### src/rtl/expr_resp_pkg.sv
// Shared types and signature arithmetic for the expression response compactor.
// The fold/step functions are also used by the upstream golden-model harness.
package expr_resp_pkg;

    localparam int          Y_W_DEF = 90;
    localparam logic [31:0] SEED    = 32'hFFFF_FFFF;
    localparam logic [31:0] POLY    = 32'h04C1_1DB7;

    typedef enum logic [1:0] {
        IDLE  = 2'd0,
        RUN   = 2'd1,
        CHECK = 2'd2,
        DONE  = 2'd3
    } state_t;

    // Collapse the 90-bit result vector onto 32 bits; the top slice is zero-extended.
    function automatic logic [31:0] fold(input logic [Y_W_DEF-1:0] y);
        return y[31:0] ^ y[63:32] ^ {6'b000000, y[89:64]};
    endfunction

    // One MISR clock: shift with feedback through POLY, then inject the folded vector.
    function automatic logic [31:0] step(input logic [31:0] s, input logic [31:0] f);
        logic [31:0] t;
        t = {s[30:0], 1'b0} ^ (s[31] ? POLY : 32'h0000_0000);
        return t ^ f;
    endfunction

endpackage

### src/rtl/expr_misr_step.sv
// Combinational MISR update: fold the result vector, then advance the signature one step.
module expr_misr_step
    import expr_resp_pkg::*;
#(
    parameter int Y_W = Y_W_DEF
) (
    input  logic [31:0]    sig_in,
    input  logic [Y_W-1:0] y,
    output logic [31:0]    sig_out
);

    assign sig_out = step(sig_in, fold(y));

endmodule

### src/rtl/expr_resp_misr.sv
// Response compactor: folds accepted result vectors into a MISR signature and,
// after the programmed count, compares it against the expected signature.
module expr_resp_misr
    import expr_resp_pkg::*;
#(
    parameter int Y_W   = Y_W_DEF,
    parameter int SIG_W = 32,
    parameter int CNT_W = 16
) (
    input  logic             clk,
    input  logic             rst_n,
    input  logic             start,
    input  logic [CNT_W-1:0] num_vec,
    input  logic [SIG_W-1:0] exp_sig,
    input  logic             in_valid,
    output logic             in_ready,
    input  logic [Y_W-1:0]   in_y,
    output logic             busy,
    output logic             done,
    output logic             pass,
    output logic [SIG_W-1:0] sig,
    output logic [CNT_W-1:0] vec_cnt
);

    state_t           state_r, state_nxt_s;
    logic [SIG_W-1:0] sig_r, sig_nxt_s, step_sig_s;
    logic [CNT_W-1:0] vec_cnt_r, vec_cnt_nxt_s;
    logic [CNT_W-1:0] num_vec_r, num_vec_nxt_s;
    logic [SIG_W-1:0] exp_sig_r, exp_sig_nxt_s;
    logic             pass_r, pass_nxt_s;
    logic             in_ready_s;

    expr_misr_step #(.Y_W(Y_W)) u_step (
        .sig_in  (sig_r),
        .y       (in_y),
        .sig_out (step_sig_s)
    );

    // Next-state and datapath update; in_ready depends on state alone.
    always_comb begin
        state_nxt_s   = state_r;
        sig_nxt_s     = sig_r;
        vec_cnt_nxt_s = vec_cnt_r;
        num_vec_nxt_s = num_vec_r;
        exp_sig_nxt_s = exp_sig_r;
        pass_nxt_s    = pass_r;
        in_ready_s    = 1'b0;
        case (state_r)
            IDLE, DONE: begin
                if (start) begin
                    num_vec_nxt_s = num_vec;
                    exp_sig_nxt_s = exp_sig;
                    sig_nxt_s     = SEED;
                    vec_cnt_nxt_s = '0;
                    pass_nxt_s    = 1'b0;
                    state_nxt_s   = (num_vec != '0) ? RUN : CHECK;
                end else begin
                    state_nxt_s   = state_r;
                end
            end
            RUN: begin
                in_ready_s = 1'b1;
                if (in_valid) begin
                    sig_nxt_s     = step_sig_s;
                    vec_cnt_nxt_s = vec_cnt_r + CNT_W'(1);
                    if ((vec_cnt_r + CNT_W'(1)) == num_vec_r) begin
                        state_nxt_s = CHECK;
                    end else begin
                        state_nxt_s = RUN;
                    end
                end else begin
                    state_nxt_s = RUN;
                end
            end
            CHECK: begin
                pass_nxt_s  = (sig_r == exp_sig_r);
                state_nxt_s = DONE;
            end
            default: begin
                state_nxt_s = IDLE;
            end
        endcase
    end

    // State register.
    always_ff @(posedge clk or negedge rst_n) begin
        if (!rst_n) begin
            state_r <= IDLE;
        end else begin
            state_r <= state_nxt_s;
        end
    end

    // Signature, counter, latched run parameters and verdict.
    always_ff @(posedge clk or negedge rst_n) begin
        if (!rst_n) begin
            sig_r     <= SEED;
            vec_cnt_r <= '0;
            num_vec_r <= '0;
            exp_sig_r <= '0;
            pass_r    <= 1'b0;
        end else begin
            sig_r     <= sig_nxt_s;
            vec_cnt_r <= vec_cnt_nxt_s;
            num_vec_r <= num_vec_nxt_s;
            exp_sig_r <= exp_sig_nxt_s;
            pass_r    <= pass_nxt_s;
        end
    end

    assign in_ready = in_ready_s;
    assign busy     = (state_r == RUN) || (state_r == CHECK);
    assign done     = (state_r == DONE);
    assign pass     = pass_r;
    assign sig      = sig_r;
    assign vec_cnt  = vec_cnt_r;

endmodule
### config.mk
export PLATFORM = ihp-sg13g2
export DESIGN_NAME = expr_resp_misr
export DESIGN_NICKNAME = d
export VERILOG_FILES = /design/src/rtl/expr_resp_pkg.sv /design/src/rtl/expr_misr_step.sv /design/src/rtl/expr_resp_misr.sv
export SDC_FILE = /design/constraint.sdc
export NUM_CORES = 1
export LEC_CHECK = 0
export ABC_AREA = 0
export BUFFER_PORTS_ARGS = -buffer_cell sg13g2_buf_2
export CAP_MARGIN = 20
export CORE_MARGIN = 30
export CORE_UTILIZATION = 27
export DETAILED_ROUTE_END_ITERATION = 8
export HOLD_SLACK_MARGIN = 0.12
export PLACE_DENSITY = 0.52
export SLEW_MARGIN = 20
export SYNTH_ARGS = -nofsm -noshare
export SYNTH_HDL_FRONTEND = slang
export SYNTH_SLANG_ARGS = --single-unit
### constraint.sdc
create_clock -name clk -period 4.4 [get_ports clk]
set_clock_uncertainty 0.15 [all_clocks]
set_input_delay 0.44 -clock clk [delete_from_list [all_inputs] [get_ports clk]]
set_output_delay 0.44 -clock clk [all_outputs]
set_load 0.05 [all_outputs]
==> results of run 1 <==
[through the flow]
stage | hold WS [ns] | utilization [%] | instances | cell area, um2
final | 0.158 | 33.7 | 823 | 13200
after global routing | 0.147 | 33.7 | 823 | 13200
after CTS | 0.153 | 33.7 | 823 | 13200
after detailed placement | 0.155 | 31.6 | 793 | 12400
after global placement | 0.155 | 31.6 | 793 | 12400
after floorplan | 0.137 | - | 588 | 10700
[area by class of cell]
cell class / count / share of cell area [%]
timing repair buffer: 243 / 16.0
clock inverter: 13 / 0.536
sequential: 99 / 36.7
inverter: 36 / 1.48
clock buffer: 17 / 5.67
multi-input combinational: 415 / 39.6
[routing by layer]
layer	wire, um	vias up
Metal1	-	2509
Metal2	13800	2071
Metal3	13700	28
Metal5	0	-
Metal4	156	0
[cells by family after synthesis]
kind of cell              Yosys count
xor gates and xnor gates          153
and+or+nand+nor                   131
DFF                                99
AOI/OAI and AO/OA                  76
buffers and inverters              74
muxes                              55
[worst paths after layout]
check	from	to	cells after the start
setup / recovery	state_r[1]	exp_sig_r[24]	9
hold / removal	pass	pass	1
setup reg to reg	state_r[1]	exp_sig_r[24]	9
hold reg to reg	pass	pass	1
max in group asynchronous	rst_n	num_vec_r[8]	5
min in group asynchronous	rst_n	sig[22]	1
[power by group through the flow]
stage / clock [mW] / sequential (mW) / combinational, mW
2_1_floorplan: 0 / 1.86 / 0.936
3_3_place_gp: 0 / 1.93 / 1.26
3_5_place_dp: 0 / 1.92 / 1.26
4_1_cts: 0.858 / 1.91 / 1.27
5_1_grt: 0.893 / 1.95 / 1.36
6_report: 0.838 / 1.91 / 1.25
[layout by cell type (no fill, tap or decap), types with 12 or more instances in the layout]
cell / count
buf_2: 193
xnor2_1: 128
dfrbpq_1: 99
mux2_1: 54
o21ai_1: 51
buf_1: 50
inv_1: 49
nand3_1: 43
xor2_1: 25
buf_16: 16
a21o_1: 14
nor3_1: 12
nor4_1: 12
[cells in the mapped netlist]
| library cell | number | area, um2 |
|---|---|---|
| mux2_1 | 54 | 980 |
| nor3_1 | 12 | 109 |
| nand4_1 | 10 | 109 |
| or2_2 | 1 | 10.9 |
| nor4_1 | 12 | 131 |
| nor4_2 | 2 | 43.5 |
| a21o_1 | 14 | 178 |
| a21oi_1 | 9 | 81.6 |
| and2_1 | 11 | 99.8 |
| and3_1 | 2 | 25.4 |
| buf_2 | 18 | 163 |
| nand2_1 | 11 | 79.8 |
| mux4_1 | 1 | 38.1 |
| o21ai_1 | 51 | 463 |
| inv_1 | 36 | 196 |
| dfrbpq_1 | 99 | 4850 |
| nand2b_1 | 7 | 63.5 |
| and4_1 | 2 | 29.0 |
| buf_8 | 6 | 142 |
| nor2_1 | 11 | 79.8 |
| buf_4 | 9 | 131 |
| a221oi_1 | 2 | 29.0 |
| nand3_1 | 43 | 390 |
| nand2_2 | 1 | 10.9 |
| nor2b_1 | 6 | 54.4 |
| xor2_1 | 25 | 363 |
| xnor2_1 | 128 | 1860 |
| buf_1 | 5 | 36.3 |
[critical path, stage by stage (launching register included)]
cell and delay (ns):
dfrbpq_1 0.24, nand2b_1 0.14, nand3_1 0.15, buf_1 0.19, buf_1 0.19, buf_1 0.17, buf_1 0.16, buf_1 0.17
buf_1 0.23, mux2_1 0.20
[flip-flops by register name, summed over array words and instances, names as in the netlist]
name,count
exp_sig_r,32
num_vec_r,16
pass,1
sig,32
state_r,2
vec_cnt,16
==> qor.csv, run 1 <==
metric,value,unit
outcome,"finished, violations left",
violations,max-fanout violations,
relSlewSlack,81.5,%
max-clock-path-buffers,2,
worstHoldPathType,register to register,
numCtsBuffers,17,
clkSinkCount,99,
die_area,67300,um2
fin_crit_sh,48.2,%
final_net_count,954,
die_height,259,um
drc,0,
arrival,2.15,ns
clock_latency,0.30,ns
ff_latch_area,4850,um2
tightestPinTransition,0.463,ns
groute.layer.metal3.usage,9.66,%
grt_pass1_vias,5082,
synth-compound-area-share,6.99,%
critPathMaxFanout,8,
post-cts-setup-buffers,0,
io_pins,194,
ant_nets,0,
synth_seq_area_share,45.1,%
grt.overflow.total,0,
hpwl,23.3,mm
clock_tree.root_cell,buf_8,
antenna_found_initial,0,
drv_fanout,1,
post_cts_resized,0,
fin_crit,2.12,ns
grt_pass1_wl,39.9,mm
yosys.area_share.simple,11.5,%
drt_iter0_markers,165,
critPathKind,register to register,
rsz0062_at_grt,no,
areaGrowthSynthToFinish,22.9,%
regToRegSetupSlack,2.28,ns
power,3.99,mW
postCtsHoldBufs,0,
p_leak,1700,nW
final-hold-violation-count,0,
syn_nets,730,
ys_ff_latch,99,
final_max_slew_viol_count,0,
pre_cts_slack,2.15,ns
fp.dieW,259,um
busiest_layer,Metal2,
final_layout_size_suffix_gt1_share,26.0,%
routed_via_density,5.60,
synthMuxAreaShare,9.47,%
rows,52,
cp-end-kind,register,
ys_types,28,
via_count,4608,
routed_wl,27.6,mm
synth.cell_area,10700,um2
drt_pass1_iterations,4,
cts_tree,done,
postSynthAreaPerCell,18.3,um2
netSwitchingFraction,29.8,%
core_region_area,39200,um2
wl_per_cell,33.6,um
p_int,2.80,mW
ir_drop,0.00376,V
grt_use_metal4,0,%
p_clk_share,21.0,%
grt_max_degree,17,
finalSetupViolations,0,
path_clk_slew,0.03,ns
n_tap_cell,0,
fillers,2571,
powerDensity,302,nW/um2
maxCapViolations,0,
tns,0,ns
synth-xor-area-share,20.7,%
yosys_warnings,1,
antenna_cells,0,
max_freq,0.472,GHz
routabilityCongestion,0.594,
pwr-share-comb,31.3,%
pwr-share-seq,47.8,%
synth_comb_area_leader,XOR/XNOR gates,
metal2_usage,12.2,%
p_sw,1.19,mW
synthCells,588,
start_util,27.4,%
critical_path_required,4.43,ns
track_usage,5.41,%
multiInputGateArea,5230,um2
port_buffers,193,
htreeDepth,4,
start_kind,register,
setup_ws,2.28,ns
No activity file was read; power rests on OpenSTA's default activity.
==> run 2: changes to the inputs <==
Settings changed: ABC_AREA 0 to 1.
Clock period 4.4 ns to 2.06 ns, I/O delays scaled along.
==> qor.csv, run 2 <==
metric,value,unit
io_pins,194,
synth.cell_area,10400,um2
powerDensity,534,nW/um2
synth_top_area_share,46.8,%
rows,51,
wl_per_cell,30.1,um
ys_types,23,
critPathKind,register to register,
grt_pass1_vias,5850,
routed_via_density,5.26,
syn_nets,799,
htreeDepth,4,
maxCapViolations,0,
synthCells,657,
critical_path_required,2.09,ns
yosys.area.top_type,dfrbpq_1,
clkSinkCount,99,
antenna_cells,0,
yosys_warnings,1,
cp-end-kind,register,
utilization,39.6,%
layout_commonest_cell,buf_2,
cts_tree,done,
metal4_length,290,um
fp.dieW,256,um
worstHoldPathType,input port to register,
routed_wl,30.8,mm
core_region_area,37700,um2
holdWs,0.115,ns
ys_ff_latch,99,
ys_top_cells_by_count,"nand2_1, dfrbpq_1, o21ai_1",
violations,max-fanout violations,
final_max_slew_viol_count,0,
port_buffers,193,
antenna_found_initial,0,
clock_tree.root_cell,buf_8,
finalSetupViolations,0,
relSlewSlack,87.4,%
final_cells,1023,
placedCellCount,880,
synth_most_common_cell,nand2_1,
max_freq,0.514,GHz
fin_crit_sh,94.4,%
postSynthAreaPerCell,15.8,um2
n_tap_cell,0,
start_kind,register,
drt_pass1_iterations,4,
areaGrowthSynthToFinish,44.0,%
final_cell_mix,"buf_2, dlygate4sd3_1, nand2_1, dfrbpq_1, inv_1",
final-hold-violation-count,0,
track_usage,6.22,%
die_area,65500,um2
final_layout_size_suffix_gt1_share,22.6,%
max-clock-path-buffers,2,
fin_crit,1.95,ns
tightestPinTransition,0.316,ns
metal2_length,16.1,mm
synth_seq_area_share,46.8,%
synth_top_flop_cell,dfrbpq_1,
grt.overflow.total,0,
clock_latency,0.31,ns
p_leak,1520,nW
via_count,5381,
ant_nets,0,
drc,0,
hpwl,25.2,mm
yosys-top-cells-area,"dfrbpq_1, xor2_1, nand2_1",
rsz0062_at_grt,yes,
routabilityCongestion,0.577,
drt_iter0_markers,192,
final_net_count,1154,
die_height,256,um
start_util,27.5,%
outcome,"finished, violations left",
critPathMaxFanout,6,
grt_max_degree,17,
arrival,1.98,ns
drv_fanout,1,
path_clk_slew,0.03,ns
ir_drop,0.00680,V
grt_pass1_wl,44.4,mm
numCtsBuffers,17,
routed-wl-metal3,14.4,mm
-- run 2: cell count changes in the layout (fill, tap and decap cells not counted), moves of 25 or more --
cell	change
xnor2_1	-87
o21ai_1	+28
xor2_1	+37
dlygate4sd3_1	+105
mux2_1	-25
nand2_1	+92
nand2b_1	+33
inv_1	+39
-- run 2: area by class of cell --
type	instances	area, um2
sequential	99	4860
clock buffer	17	749
inverter	75	408
multi-input combinational	460	4890
clock inverter	13	70.8
fill	2411	22700
timing repair buffer	359	3940
-- run 2: cell families (layout without fill, tap and decap cells) --
family	count (synthesis)	in the layout	share of synthesized area, %
and+or+nand+nor	237	237	19.4
buffers and inverters	98	464	5.99
muxes	29	29	5.08
AOI/OAI and AO/OA	91	91	8.32
DFF	99	99	46.8
xor gates and xnor gates	103	103	14.4
-- run 2: timing repair --
| action | CTS | global route |
|---|---|---|
| hold endpoints to repair | 79 | 1 |
| setup buffers | 0 | 8 |
| resized for setup | 0 | 3 |
| hold buffers | 103 | 2 |
| endpoints found under the setup margin | 0 | 3 |
-- run 2: stage by stage --
step | power (mW) | setup WS, ns | TNS [ns] | area [um2]
6_report | 7.97 | 0.115 | 0 | 14900
5_1_grt | 8.34 | -0.0755 | -0.0915 | 14900
4_1_cts | 8.02 | 0.0239 | 0 | 14800
3_5_place_dp | 5.92 | 0.0430 | 0 | 12300
3_3_place_gp | 5.91 | 0.0851 | 0 | 12300
2_1_floorplan | 5.15 | 0.0470 | 0 | 10400
-- run 2: critical path, stage by stage (launching register included) --
cell      delay, ns
dfrbpq_2       0.21
nand3_1        0.12
nor3_2         0.14
nand4_1        0.11
buf_2          0.11
nor3_2         0.11
nand3_1        0.16
nor3_2         0.17
xnor2_1        0.14
xor2_1         0.13
nand3_1        0.12
nand3_1        0.07
nand2_2        0.06
nand2_2        0.03
-- run 2: power breakdown --
part / switching [mW] / internal [mW]
Combinational: 1.38 / 1.13
Sequential: 0.316 / 3.35
Clock: 0.611 / 1.18
-- run 2: final timing paths --
kind                                      end        from  slack (ns)  cells past startpoint
min in group asynchronous             sig[30]       rst_n        0.38                      2
worst min-delay path                  sig[28]    in_y[60]        0.11                      5
max in group asynchronous       exp_sig_r[21]       rst_n        0.86                      5
worst max register to register     state_r[1]  vec_cnt[0]        0.11                     13
worst min register to register     vec_cnt[0]  vec_cnt[0]        0.16                      1
worst max-delay path               state_r[1]  vec_cnt[0]        0.11                     13
-- run 2: metal layers --
layer | vias up | GRT usage, % | share of wire (%)
Metal5 | - | 0 | 0
Metal4 | 0 | 0 | 0.94
Metal3 | 45 | 10.6 | 47
Metal2 | 2391 | 14.6 | 52
Metal1 | 2945 | - | -
==> run 3: changes to the inputs <==
Settings changed: ABC_AREA 1 to default, CTS_BUF_LIST from default to sg13g2_buf_4 sg13g2_buf_8.
==> qor.csv, run 3 (synthesis results as in run 1) <==
metric,value,unit
die_height,259,um
drt_pass1_iterations,4,
layout_commonest_cell,buf_2,
post-cts-setup-buffers,0,
final_cell_mix,"buf_2, xnor2_1, dfrbpq_1, dlygate4sd3_1, mux2_1",
rsz0062_at_grt,no,
rows,52,
netSwitchingFraction,30.6,%
start_kind,register,
final_net_count,1037,
pwr-share-comb,35.7,%
crit_end,sig[0],
grt.overflow.total,0,
clkSinkCount,99,
outcome,"finished, violations left",
tightestPinTransition,0.288,ns
max-clock-path-buffers,2,
ant_nets,0,
cts_tree,done,
maxCapViolations,0,
fin_crit,1.74,ns
start_util,27.4,%
cp-end-kind,register,
drt_iter0_markers,207,
fin_crit_sh,84.4,%
via_count,4876,
final_max_slew_viol_count,0,
finalSetupViolations,0,
critical_path_required,2.02,ns
post_cts_resized,0,
final-hold-violation-count,0,
arrival,1.70,ns
max_freq,0.575,GHz
design_area,14200,um2
power,8.07,mW
port_buffers,193,
wl_per_cell,31.7,um
startpoint,sig[31],
critPathMaxFanout,8,
critPathKind,register to register,
path_clk_slew,0.04,ns
numCtsBuffers,17,
clock_latency,0.24,ns
p_clk_share,14.0,%
grt_max_degree,17,
final_layout_size_suffix_gt1_share,24.2,%
pwr-share-seq,50.3,%
grt_pass1_wl,41.4,mm
rr_endpoint,sig[0],
routabilityCongestion,0.588,
clock_tree.root_cell,buf_8,
htreeDepth,4,
tns,0,ns
track_usage,5.57,%
reg2regPathDepth,6,
fillers,2492,
io_pins,194,
violations,max-fanout violations,
min_path_cells,4,
crit_slowest_cell,dlygate4sd3_1,
grt_pass1_vias,5336,
routed_via_density,5.38,
p_leak,1660,nW
worstHoldPathType,input port to register,
powerDensity,570,nW/um2
crit_path_cell_trace,buf_1 > buf_1 > xnor2_1 > xnor2_1 > dlygate4sd3_1 > o21ai_1,
p_sw,2.47,mW
cp.depth,6,
fp.dieW,259,um
drv_fanout,1,
routed_wl,28.7,mm
antenna_found_initial,0,
antenna_cells,0,
relSlewSlack,88.5,%
areaGrowthSynthToFinish,31.8,%
slowest_delay,0.39,ns
n_tap_cell,0,
crit_family,buffers and inverters,
regToRegSetupSlack,0.32,ns
drc,0,
hpwl,23.7,mm
cp.buffers_inverters,3,
die_area,67300,um2
core_region_area,39200,um2
ir_drop,0.00807,V
timing.rr.start,sig[31],
p_int,5.60,mW
place_area,12400,um2
[run 3: stage by stage]
stage | cells | hold slack [ns] | worst slack, ns | util, %
floorplan | 588 | 0.137 | 0.428 | -
global placement | 800 | 0.164 | 0.451 | 31.8
detailed placement | 800 | 0.169 | 0.425 | 31.8
CTS | 905 | 0.120 | 0.283 | 36.1
global route | 906 | 0.126 | 0.181 | 36.2
finish | 906 | 0.130 | 0.322 | 36.2
[run 3: routing by layer]
layer / GRT usage [%] / share of wire, % / wire (um) / vias up
Metal1: - / - / - / 2681
Metal2: 12.8 / 52 / 14800 / 2155
Metal3: 9.75 / 48 / 13700 / 40
Metal4: 0 / 0.60 / 172 / 0
Metal5: 0 / 0 / 0 / -
[run 3: worst min path at each step]
| stage | startpoint | endpoint |
|---|---|---|
| after floorplan | sig[26] | sig[26] |
| after global placement | pass | pass |
| after detailed placement | pass | pass |
| after CTS | in_y[41] | sig[9] |
| after global routing | in_y[38] | sig[6] |
| final | in_y[38] | sig[6] |
[run 3: what timing repair did]
| action | 4_1_cts | 5_1_grt |
|---|---|---|
| hold buffers | 75 | 1 |
| endpoints found under the hold margin | 65 | 1 |
| endpoints found under the setup margin | 0 | 0 |
[run 3: area by class of cell]
class                   instances  area [um2]  share of cell area, %
clock inverters                13        70.8                  0.500
flip-flops and latches         99        4850                   34.3
inverters                      36         196                   1.38
clock buffers                  17         401                   2.83
repair buffers                326        3410                   24.1
multi-input cells             415        5230                   36.9
[run 3: tightest hold or removal path, cell delays in order]
cell	delay, ns
buf_2	0.05
xnor2_1	0.07
xnor2_1	0.10
o21ai_1	0.05
[run 3: power groups by stage]
stage / Clock, mW / Combinational [mW] / Sequential (mW)
after floorplan: 0 / 2.00 / 3.98
after global placement: 0 / 2.70 / 4.10
after detailed placement: 0 / 2.71 / 4.11
after CTS: 1.16 / 2.92 / 4.08
after global routing: 1.23 / 3.13 / 4.14
final: 1.13 / 2.88 / 4.06
